<file path="config.mk">
export PLATFORM = ihp-sg13g2
export DESIGN_NAME = fwd_hazard_unit
export DESIGN_NICKNAME = d
export VERILOG_FILES = /design/src/rtl/fwd_hazard_unit.sv
export SDC_FILE = /design/constraint.sdc
export NUM_CORES = 1
export LEC_CHECK = 0
export BUFFER_PORTS_ARGS = -buffer_cell sg13g2_buf_2
export CAP_MARGIN = 20
export CORE_MARGIN = 22
export CORE_UTILIZATION = 51
export CTS_CLUSTER_SIZE = 7
export DETAILED_ROUTE_END_ITERATION = 16
export PLACE_DENSITY = 0.91
export SYNTH_ARGS = -nofsm -noshare
export SYNTH_HDL_FRONTEND = slang
export SYNTH_SLANG_ARGS = --single-unit
</file>
<file path="constraint.sdc">
create_clock -name clk_i -period 1.2 [get_ports clk_i]
set_input_delay 0.24 -clock clk_i [delete_from_list [all_inputs] [get_ports clk_i]]
set_output_delay 0.24 -clock clk_i [all_outputs]
set_load 0.02 [all_outputs]
</file>
<file path="src/rtl/fwd_hazard_unit.sv">
`default_nettype none
// ============================================================================
// Module   : fwd_hazard_unit
// Purpose  : EX operand bypass select, load-use / multi-cycle stall detection
//            and occupancy tracking for a single MUL/DIV unit.
// Revision : 1.0 - initial release
// ============================================================================
module fwd_hazard_unit #(
  parameter int ADDR_W  = 5,
  parameter int NSRC    = 2,
  parameter int MUL_LAT = 4,
  parameter int CNT_W   = 4
) (
  input  logic                     clk_i,
  input  logic                     rst_i,
  input  logic [NSRC*ADDR_W-1:0]   ID_SRCaddr_i,
  input  logic [NSRC-1:0]          ID_SRCuse_i,
  input  logic                     ID_MulIssue_i,
  input  logic [NSRC*ADDR_W-1:0]   ID_EX_SRCaddr_i,
  input  logic [ADDR_W-1:0]        ID_EX_RDaddr_i,
  input  logic                     ID_EX_MemRead_i,
  input  logic                     ID_EX_MulIssue_i,
  input  logic                     EX_MEM_RegWrite_i,
  input  logic [ADDR_W-1:0]        EX_MEM_RDaddr_i,
  input  logic                     MEM_WB_RegWrite_i,
  input  logic [ADDR_W-1:0]        MEM_WB_RDaddr_i,
  output logic [2*NSRC-1:0]        Forward_o,
  output logic                     Stall_o,
  output logic                     MulBusy_o,
  output logic                     MulDone_o,
  output logic [ADDR_W-1:0]        MulRD_o
);

  localparam logic [ADDR_W-1:0] c_zeroAddr = '0;
  localparam logic [CNT_W-1:0]  c_issueCnt = CNT_W'(MUL_LAT - 1);
  localparam logic [CNT_W-1:0]  c_lastCnt  = CNT_W'(1);

  localparam logic [1:0] c_selRegFile = 2'b00;
  localparam logic [1:0] c_selMemWb   = 2'b01;
  localparam logic [1:0] c_selExMem   = 2'b10;
  localparam logic [1:0] c_selMul     = 2'b11;

  logic [CNT_W-1:0]  r_cnt;
  logic              r_busy;
  logic              r_done;
  logic [ADDR_W-1:0] r_mulRd;

  logic              w_issue;
  logic              w_lastCycle;
  logic [ADDR_W-1:0] w_pendRd;
  logic              w_mulInFlight;
  logic [NSRC-1:0]   w_loadUseHit;
  logic [NSRC-1:0]   w_mulDepHit;
  logic              w_loadUseStall;
  logic              w_depStall;
  logic              w_structStall;

  // An issue while busy cannot legally happen (structural stall); it is ignored.
  assign w_issue     = ID_EX_MulIssue_i && !r_busy;
  assign w_lastCycle = r_busy && (r_cnt == c_lastCnt);

  always_ff @(posedge clk_i) begin
    if (rst_i) begin
      r_cnt   <= '0;
      r_busy  <= 1'b0;
      r_done  <= 1'b0;
      r_mulRd <= '0;
    end else begin
      if (w_issue) begin
        r_busy  <= 1'b1;
        r_cnt   <= c_issueCnt;
        r_mulRd <= ID_EX_RDaddr_i;
      end else if (r_busy) begin
        r_cnt <= r_cnt - c_lastCnt;
        if (w_lastCycle) begin
          r_busy <= 1'b0;
        end
      end

      // A new issue in the done cycle keeps done asserted one more cycle.
      if (w_lastCycle) begin
        r_done <= 1'b1;
      end else if (!w_issue) begin
        r_done <= 1'b0;
      end
    end
  end

  // Destination the ID stage must wait for: the running op, else the one issuing now.
  assign w_pendRd      = r_busy ? r_mulRd : ID_EX_RDaddr_i;
  assign w_mulInFlight = r_busy || ID_EX_MulIssue_i;

  generate
    for (genvar k = 0; k < NSRC; k++) begin : g_operand
      logic [ADDR_W-1:0] w_exSrc;
      logic [ADDR_W-1:0] w_idSrc;
      logic              w_exNonZero;

      assign w_exSrc     = ID_EX_SRCaddr_i[k*ADDR_W +: ADDR_W];
      assign w_idSrc     = ID_SRCaddr_i[k*ADDR_W +: ADDR_W];
      assign w_exNonZero = (w_exSrc != c_zeroAddr);

      assign Forward_o[2*k +: 2] =
        (w_exNonZero && r_done && (r_mulRd == w_exSrc))                     ? c_selMul   :
        (w_exNonZero && EX_MEM_RegWrite_i && (EX_MEM_RDaddr_i == w_exSrc)) ? c_selExMem :
        (w_exNonZero && MEM_WB_RegWrite_i && (MEM_WB_RDaddr_i == w_exSrc)) ? c_selMemWb :
                                                                              c_selRegFile;

      assign w_loadUseHit[k] = ID_SRCuse_i[k] && (w_idSrc == ID_EX_RDaddr_i);
      assign w_mulDepHit[k]  = ID_SRCuse_i[k] && (w_idSrc == w_pendRd);
    end
  endgenerate

  assign w_loadUseStall = ID_EX_MemRead_i && (ID_EX_RDaddr_i != c_zeroAddr) && (|w_loadUseHit);
  assign w_depStall     = w_mulInFlight && (w_pendRd != c_zeroAddr) && (|w_mulDepHit);
  assign w_structStall  = ID_MulIssue_i && w_mulInFlight;

  assign Stall_o   = w_loadUseStall || w_depStall || w_structStall;
  assign MulBusy_o = r_busy;
  assign MulDone_o = r_done;
  assign MulRD_o   = r_mulRd;

endmodule
`default_nettype wire

</file>
# Word level (Yosys, flattened, before mapping)
# Cells that the tools add are included.
[totals] ff_bits=11 latchBits=0 ramBits=0 rom_bits=0 inputBits=44 output_inout_bits=12 word_cells=67 mem_count=0
[op_classes] n_addsub=1 multipliers=0 div=0 n_lt_le_gt_ge=0 n_eq_ne=12 n_shift=0 mux=14 n_bitwise=0 n_reduce_logical=35
[ops] cell="5-bit == test" n=10
[ops] cell="1-bit logical AND" n=23
[ops] cell="5-bit nonzero test" n=4
[ops] cell="2-bit 2-to-1 mux" n=6
[ops] cell="1-bit 2-to-1 mux" n=7
[ops] cell="2-bit OR reduction" n=3
[ops] cell="5-bit 2-to-1 mux" n=1
[ops] cell="4-bit by 1-bit == test with 1-bit output (second input constant)" n=1
[ops] cell="4-bit by 1-bit subtractor with 4-bit output (second input constant)" n=1
[ops] cell="1-bit logical OR" n=3
[ops] cell="2-bit by 1-bit != test with 1-bit output (second input constant)" n=1
[ops] cell="2-bit nonzero test" n=1
[ops] cell="1-bit logical NOT" n=1

# Logic depth before layout (Yosys ltp)
# Gate-level depths: netlist of the first run.
[logic_depth] depth_word=7 mapped_depth=7 ltp_nobuf=5

# Worst setup path after synthesis of the first run
# OpenSTA, ideal clock, no wires.
[synth_timing] path_type="flip-flop to output port" start="register r_busy, in the netlist MulBusy_o" end="output port Stall_o" arrival_ns=1.011 required_ns=0.960 setup_slack_ns=-0.051 stages_incl_launch_ff=7 path_buffers=2 path_cell_list="dfrbpq_1 buf_8 buf_4 mux2_1 xnor2_1 nand4_1 nand4_1"
[synth_between] elab_chain_cells=7 elab_cells_between_ends=13 classes_between="2 x eq/ne; 1 x mux; 10 x reduce/logical"
[synth_lines] element="start: declaration" line_no="44" text="logic r_busy;"
[synth_lines] element="start signal: assignment" line_no="65" text="r_busy <= 1'b0;"
[synth_lines] element="start signal: assignment" line_no="70" text="r_busy <= 1'b1;"
[synth_lines] element="start signal: assignment" line_no="76" text="r_busy <= 1'b0;"
[synth_lines] element="5-bit 2-to-1 mux" line_no="90" text="assign w_pendRd = r_busy ? r_mulRd : ID_EX_RDaddr_i;"
[synth_lines] element="5-bit == test" line_no="110" text="assign w_mulDepHit[k] = ID_SRCuse_i[k] && (w_idSrc == w_pendRd);"
[synth_lines] element="1-bit logical AND" line_no="110"
[synth_lines] element="2-bit OR reduction" line_no="115" text="assign w_depStall = w_mulInFlight && (w_pendRd != c_zeroAddr) && (|w_mulDepHit);"
[synth_lines] element="1-bit logical AND" line_no="115"
[synth_lines] element="1-bit logical OR" line_no="118" text="assign Stall_o = w_loadUseStall || w_depStall || w_structStall;"
[synth_lines] element="1-bit logical OR *" line_no="118"
[synth_lines] element="end: declaration" line_no="28" text="output logic Stall_o,"
# Every way passes the cells marked *; elsewhere a longest branch is shown, timed or not.

# Worst setup path after layout of the first run
# Same ends and word-level chain as after synthesis.

==> results of run 1 <==
layer usage:
layer / up-vias / wire (um)
Metal1: 723 / -
Metal2: 595 / 3890
Metal3: 60 / 2280
Metal4: 2 / 387
Metal5: - / 16
worst max-delay path by stage:
stage               to                  from
6_report       Stall_o  MulBusy_o$_SDFF_PP0_
5_1_grt        Stall_o  MulBusy_o$_SDFF_PP0_
4_1_cts        Stall_o  MulBusy_o$_SDFF_PP0_
3_5_place_dp   Stall_o     ID_EX_RDaddr_i[0]
3_3_place_gp   Stall_o     ID_EX_RDaddr_i[0]
2_1_floorplan  Stall_o  MulBusy_o$_SDFF_PP0_
cell families after synthesis:
| group | after synthesis | share of synthesized area [%] |
|---|---|---|
| and+or+nand+nor | 63 | 27.9 |
| xor gates and xnor gates | 52 | 34.7 |
| AOI/OAI and AO/OA | 13 | 5.59 |
| DFF | 11 | 24.8 |
| muxes | 5 | 4.17 |
| buffers and inverters | 5 | 2.59 |
| other | 1 | 0.334 |
timing repair:
item | CTS | global route
setup buffers | 1 | 1
setup endpoints to repair | 5 | 5
gates resized for setup | 2 | 5
pin swaps | 6 | 3
flip-flops by register name (all words and copies together) (netlist names):
signal and flops:
r_cnt 4, MulBusy_o 1, MulRD_o 5, MulDone_o 1
final cells by class:
cell class | instances | area (um^2) | share of cell area (%)
multi-input combinational | 133 | 1590 | 52.6
timing repair buffer | 90 | 766 | 25.3
sequential | 11 | 546 | 18.0
tie | 11 | 79.8 | 2.63
clock buffer | 3 | 27.2 | 0.898
inverter | 2 | 10.9 | 0.359
clock inverter | 1 | 5.44 | 0.180
power by group through the flow:
| stage | logic [mW] | registers, mW | clock network, mW |
|---|---|---|---|
| after detailed placement | 0.341 | 0.551 | 0 |
| after CTS | 0.349 | 0.541 | 0.142 |
| after global routing | 0.381 | 0.544 | 0.156 |
| after floorplan | 0.183 | 0.555 | 0 |
| after global placement | 0.319 | 0.550 | 0 |
| final | 0.355 | 0.544 | 0.134 |
worst register-to-register path, stage by stage, from the launching register on:
cell      delay (ns)
dfrbpq_2        0.24
buf_1           0.13
inv_1           0.08
nor3_1          0.14
nor2b_1         0.15
xnor2_1         0.07
nor3_1          0.08
cells in the mapped netlist:
master     n  area, um^2
nand3_1    2        18.1
inv_1      2        10.9
xnor2_1   12         174
buf_8      1        23.6
and2_1     2        18.1
nor2_1     5        36.3
mux2_1     5        90.7
nor4_2     2        43.5
a21o_1     1        12.7
nand4_1    9        98.0
nand2_1   15         109
nor2b_1    3        27.2
nor3_1     7        63.5
o21ai_1    4        36.3
nor2b_2    1        12.7
a21oi_1    8        72.6
tiehi      1        7.26
or4_1      1        14.5
nand2b_1   5        45.4
buf_4      1        14.5
dfrbpq_1  11         539
nor4_1    11         120
xor2_1    40         581
buf_1      1        7.26
metrics by stage:
step / instances / instance area (um^2) / power, mW
6_report: 251 / 3030 / 1.03
5_1_grt: 251 / 3030 / 1.08
3_3_place_gp: 245 / 2950 / 0.869
2_1_floorplan: 160 / 2250 / 0.738
3_5_place_dp: 245 / 2950 / 0.892
4_1_cts: 250 / 3000 / 1.03
==> results.cfg, run 1 <==
[outcome]
status = finished, violations left
violations = negative setup slack

[floorplanning]
dieArea_um2 = 11900
dieHeight_um = 109
core_area_um2 = 4160
dieWidth_um = 109
tap_cells = 0
io_pins = 56
num_rows = 17
start_util_pct = 52.2

[hold_path]
hold_path.startpoint = rst_i
whs_path_depth = 2
hold_end = r_cnt[1]$_SDFFE_PP0P_
hp-class = primary input to flip-flop

[pwr]
internal-power_uw = 750
clkPwrFrac_pct = 13.0
peakVddDrop_v = 0.00404
p_sw_uw = 282
p_leak_nw = 87.2
p_seq_share_pct = 52.6
power_density_nw_per_um2 = 341
swShare_pct = 27.4
pwr-share-comb_pct = 34.4

[timing]
tightest_slew_ns = 0.198
rsz0062_at_grt = yes
max_slew_margin_pct = 92.1
fin_hold_ws_ns = 0.202
drv_slew = 0
period_share_pct = 124
hold_viol_final = 0
drv_fanout = 0
fin_crit_ns = 1.49
finalSetupTns_ns = -0.923
fin_skew_ns = 0.00349
finalWorstSetupSlack_ns = -0.291
fmax_mhz = 671
finalSetupViolCount = 5

[yosys]
yosys_warnings = 1
yosysUniqueCellTypes = 24
ys_ff_latch = 11
syn_area_per_cell_um2 = 14.5
syn_area_um2 = 2180
yosysSeqAreaShare_pct = 24.8
synth_cells = 150

[setup_path]
rrSetupSlack_ns = 0.17
crit_required_ns = 0.96
r2r_cells = 6
max_stage_delay_ns = 0.24
path_buf_inv = 1
cp-start-kind = flip-flop
r2r-end = r_cnt[3]$_SDFFE_PP0P_
arrival_ns = 1.25
cp_max_fo = 5
cp.depth = 6
slowest_stage = dfrbpq_2
crit_family = simple AND/OR/NAND/NOR gates
reg2reg_from = MulBusy_o$_SDFF_PP0_
crit_top_cell = nand4_1
crit_chain = mux2_1, xor2_1, nor4_2, nand4_1, nand4_1, buf_2
crit_path_end_kind = primary output
path_class = flip-flop to primary output

[final_layout]
diodes = 0
area.growth.synth_to_final_pct = 39.3
mostFrequentLayoutCells = buf_2 (61), xor2_1 (40), buf_1 (31)
final_util_pct = 72.8
fill_cells = 210
final_net_count = 296
layout_commonest_cell = buf_2
final_layout_size_suffix_gt1_share_pct = 28.3

[place]
hpwl_um = 5670
gp_congestion = 0.561
place_worst_setup_slack_ns = -0.165
portBuffers = 55

[global_routing]
metal2_usage_pct = 20.4
globalRoutemetal4Util_pct = 1.36
grt_pass1_wl_um = 9710
grt_usage_pct = 7.39
grt_overflow = 0
metal3_usage_pct = 9.52
grt-busiest-layer = Metal2
antenna_found_initial = 0
grt_pass1_vias = 1429
grt_max_degree = 9

[cts]
htreeDepth = 1
cts_buffer_depth = 2
cts_tree = built
holdBufCountCts = 0
clock-sinks = 11
insertion_delay_ns = 0.17
cts_root_buffer = buf_2
cts_buffers = 3
clk_pin_slew_ns = 0.07

[job]
drv_cap = 0

[drt]
wl_per_cell_um = 26.2
num_vias = 1380
drt_wl_total_um = 6580
drc = 0
firstDrtPassIters = 4
vias_per_cell = 5.50
detail-route-antenna-nets = 0
drt_iter0_markers = 85
No activity file was read; power rests on OpenSTA's default activity.
==> run 2: changes to the inputs <==
ABC_AREA = 1   (was default)
CORE_UTILIZATION = 53   (was 51)
PLACE_DENSITY = 0.92   (was 0.91)
SLEW_MARGIN = 25   (was default)
==> run 2 against run 1 <==
- worst hold slack better by 0.022 ns
- the flow still finishes with violations (negative setup slack)
- sequential cell count unchanged
- critical path type unchanged
- synthesized area is 15% higher
- sequential power hardly changed
- final area up 17%
==> results.cfg, run 2 <==
[final_layout]
layout_commonest_cell = buf_2
area.growth.synth_to_final_pct = 41.9
mostFrequentLayoutCells = buf_2 (63), nand2_1 (45), buf_1 (31)
regArea_um2 = 548
diodes = 0
final_cell_area_um2 = 3550
final_layout_size_suffix_gt1_share_pct = 32.9
multiInputGateArea_um2 = 1740
fill_cells = 194
final_net_count = 376
largest_reg_flops = 5

[floorplanning]
dieHeight_um = 113
dieWidth_um = 113
core_area_um2 = 4380
start_util_pct = 57.1
dieArea_um2 = 12700
io_pins = 56
num_rows = 17
tap_cells = 0

[pwr]
peakVddDrop_v = 0.00644
p_leak_nw = 78.5
power_density_nw_per_um2 = 306

[global_routing]
grt_overflow = 0
antenna_found_initial = 0
grt_max_degree = 9
grt_pass1_wl_um = 10200
grt_usage_pct = 7.19
grt_pass1_vias = 1789

[timing]
period_share_pct = 121
max_slew_margin_pct = 92.6
hold_viol_final = 0
tightest_slew_ns = 0.185
drv_fanout = 0
fin_hold_ws_ns = 0.224
drv_slew = 0
rsz0062_at_grt = yes
finalWorstSetupSlack_ns = -0.248
fin_crit_ns = 1.45
fmax_mhz = 690
finalSetupViolCount = 5
fin_skew_ns = 0.000588

[setup_path]
crit_required_ns = 0.96
path_class = flip-flop to primary output
cp-start-kind = flip-flop
cp_max_fo = 6
crit_path_end_kind = primary output
r2r_cells = 8
arrival_ns = 1.21

[place]
place_area_um2 = 3300
hpwl_um = 5770
portBuffers = 55
gp_congestion = 0.549

[outcome]
violations = negative setup slack
status = finished, violations left

[hold_path]
hp-class = primary input to flip-flop
whs_path_depth = 2

[drt]
wl_metal4_um = 324
num_vias = 1775
detail-route-antenna-nets = 0
drt_iter0_markers = 84
vias_per_cell = 5.36
drc = 0
route.metal3.wl_um = 3000
drt_wl_total_um = 6770
metal2_length_um = 3450
firstDrtPassIters = 4
wl_per_cell_um = 20.5
dr.max_layer_used = Metal4

[yosys]
yosys_warnings = 1
syn_area_um2 = 2500
yosysSeqAreaShare_pct = 21.6
netlist.area_leader.share_pct = 21.6
yosysUniqueCellTypes = 25
synth.area.top_cells = dfrbpq_1 (22%), nand2_1 (15%), xnor2_1 (8.7%), nand3_1 (8.0%), nand2_2 (7.8%)
synth_cells = 221
ys_ff_latch = 11
ys_top_cells_by_count = nand2_1 (51), inv_1 (32), nand3_1 (22)
synth_xor_area_share_pct = 11.6
synthMuxAreaShare_pct = 0
yosys.area_share.simple_pct = 43.1
synth_compound_area_share_pct = 13.0
synth_top_flop_cell = dfrbpq_1
yosysMostFrequentCell = nand2_1
yosysTopAreaCell = dfrbpq_1
synth_comb_area_leader = simple AND/OR/NAND/NOR gates
syn_area_per_cell_um2 = 11.3

[cts]
insertion_delay_ns = 0.16
cts_buffer_depth = 2
clock-sinks = 11
cts_tree = built
clk_pin_slew_ns = 0.06
cts_buffers = 3
holdBufCountCts = 0
cts_root_buffer = buf_2
htreeDepth = 1

[job]
drv_cap = 0
==> run 2: final timing paths <==
path / slack (ns) / startpoint / end
setup / recovery: -0.25 / MulBusy_o$_SDFF_PP0_ / Stall_o
hold / removal: 0.22 / rst_i / r_cnt[1]$_SDFFE_PP0P_
setup reg to reg: 0.18 / MulBusy_o$_SDFF_PP0_ / MulRD_o[3]$_SDFFE_PP0P_
hold reg to reg: 0.33 / r_cnt[2]$_SDFFE_PP0P_ / r_cnt[2]$_SDFFE_PP0P_
==> run 2: layer usage <==
layer   vias to the layer above  track usage (%)
Metal5                        -                0
Metal2                      768             17.7
Metal4                        0                0
Metal1                      946                -
Metal3                       61             11.8
==> run 2: stage by stage <==
stage | cells | power (mW) | utilization (%) | setup slack [ns] | setup TNS [ns]
2_1_floorplan | 231 | 0.757 | - | 0.00613 | 0
3_3_place_gp | 319 | 0.904 | 75.3 | -0.0269 | -0.0447
3_5_place_dp | 319 | 0.912 | 75.3 | -0.0540 | -0.138
4_1_cts | 326 | 1.05 | 77.3 | -0.240 | -0.431
5_1_grt | 331 | 1.14 | 81.0 | -0.360 | -0.947
6_report | 331 | 1.08 | 81.0 | -0.248 | -0.471
==> run 2: layout make-up <==
cell class / count / share of cell area, %
Multi-Input combinational cell: 174 / 48.9
Timing Repair Buffer: 98 / 26.1
Sequential cell: 11 / 15.4
Inverter: 33 / 6.39
Tie cell: 11 / 2.25
Clock buffer: 3 / 0.767
Clock inverter: 1 / 0.153
==> run 2: cells by family after synthesis <==
logic type,count (synthesis)
AO/OA/AOI/OAI,33
XOR/XNOR,20
buffers and inverters,35
flip-flops,11
other,1
AND/OR/NAND/NOR,121
==> run 2: power breakdown <==
group          total, mW  internal [mW]  switching (mW)
sequential         0.542          0.529          0.0133
clock              0.129         0.0525          0.0761
combinational      0.414          0.192           0.222
total               1.08          0.773           0.311
==> run 2: repair_timing <==
item,CTS,global route
endpoints found under the setup margin,5,5
gates resized for setup,11,21
pin swaps,6,9
setup buffers,3,6
endpoints found under the hold margin,0,0
==> run 2: critical path, stage by stage (launching register included) <==
cell	delay (ns)
dfrbpq_2	0.21
buf_8	0.09
inv_16	0.03
nand2_2	0.04
nand2_2	0.08
xor2_1	0.12
nor2_1	0.07
nand3_1	0.09
nand2_1	0.06
nand2_2	0.05
nand2_2	0.03
nand2_2	0.04
nand2_2	0.04
buf_8	0.08
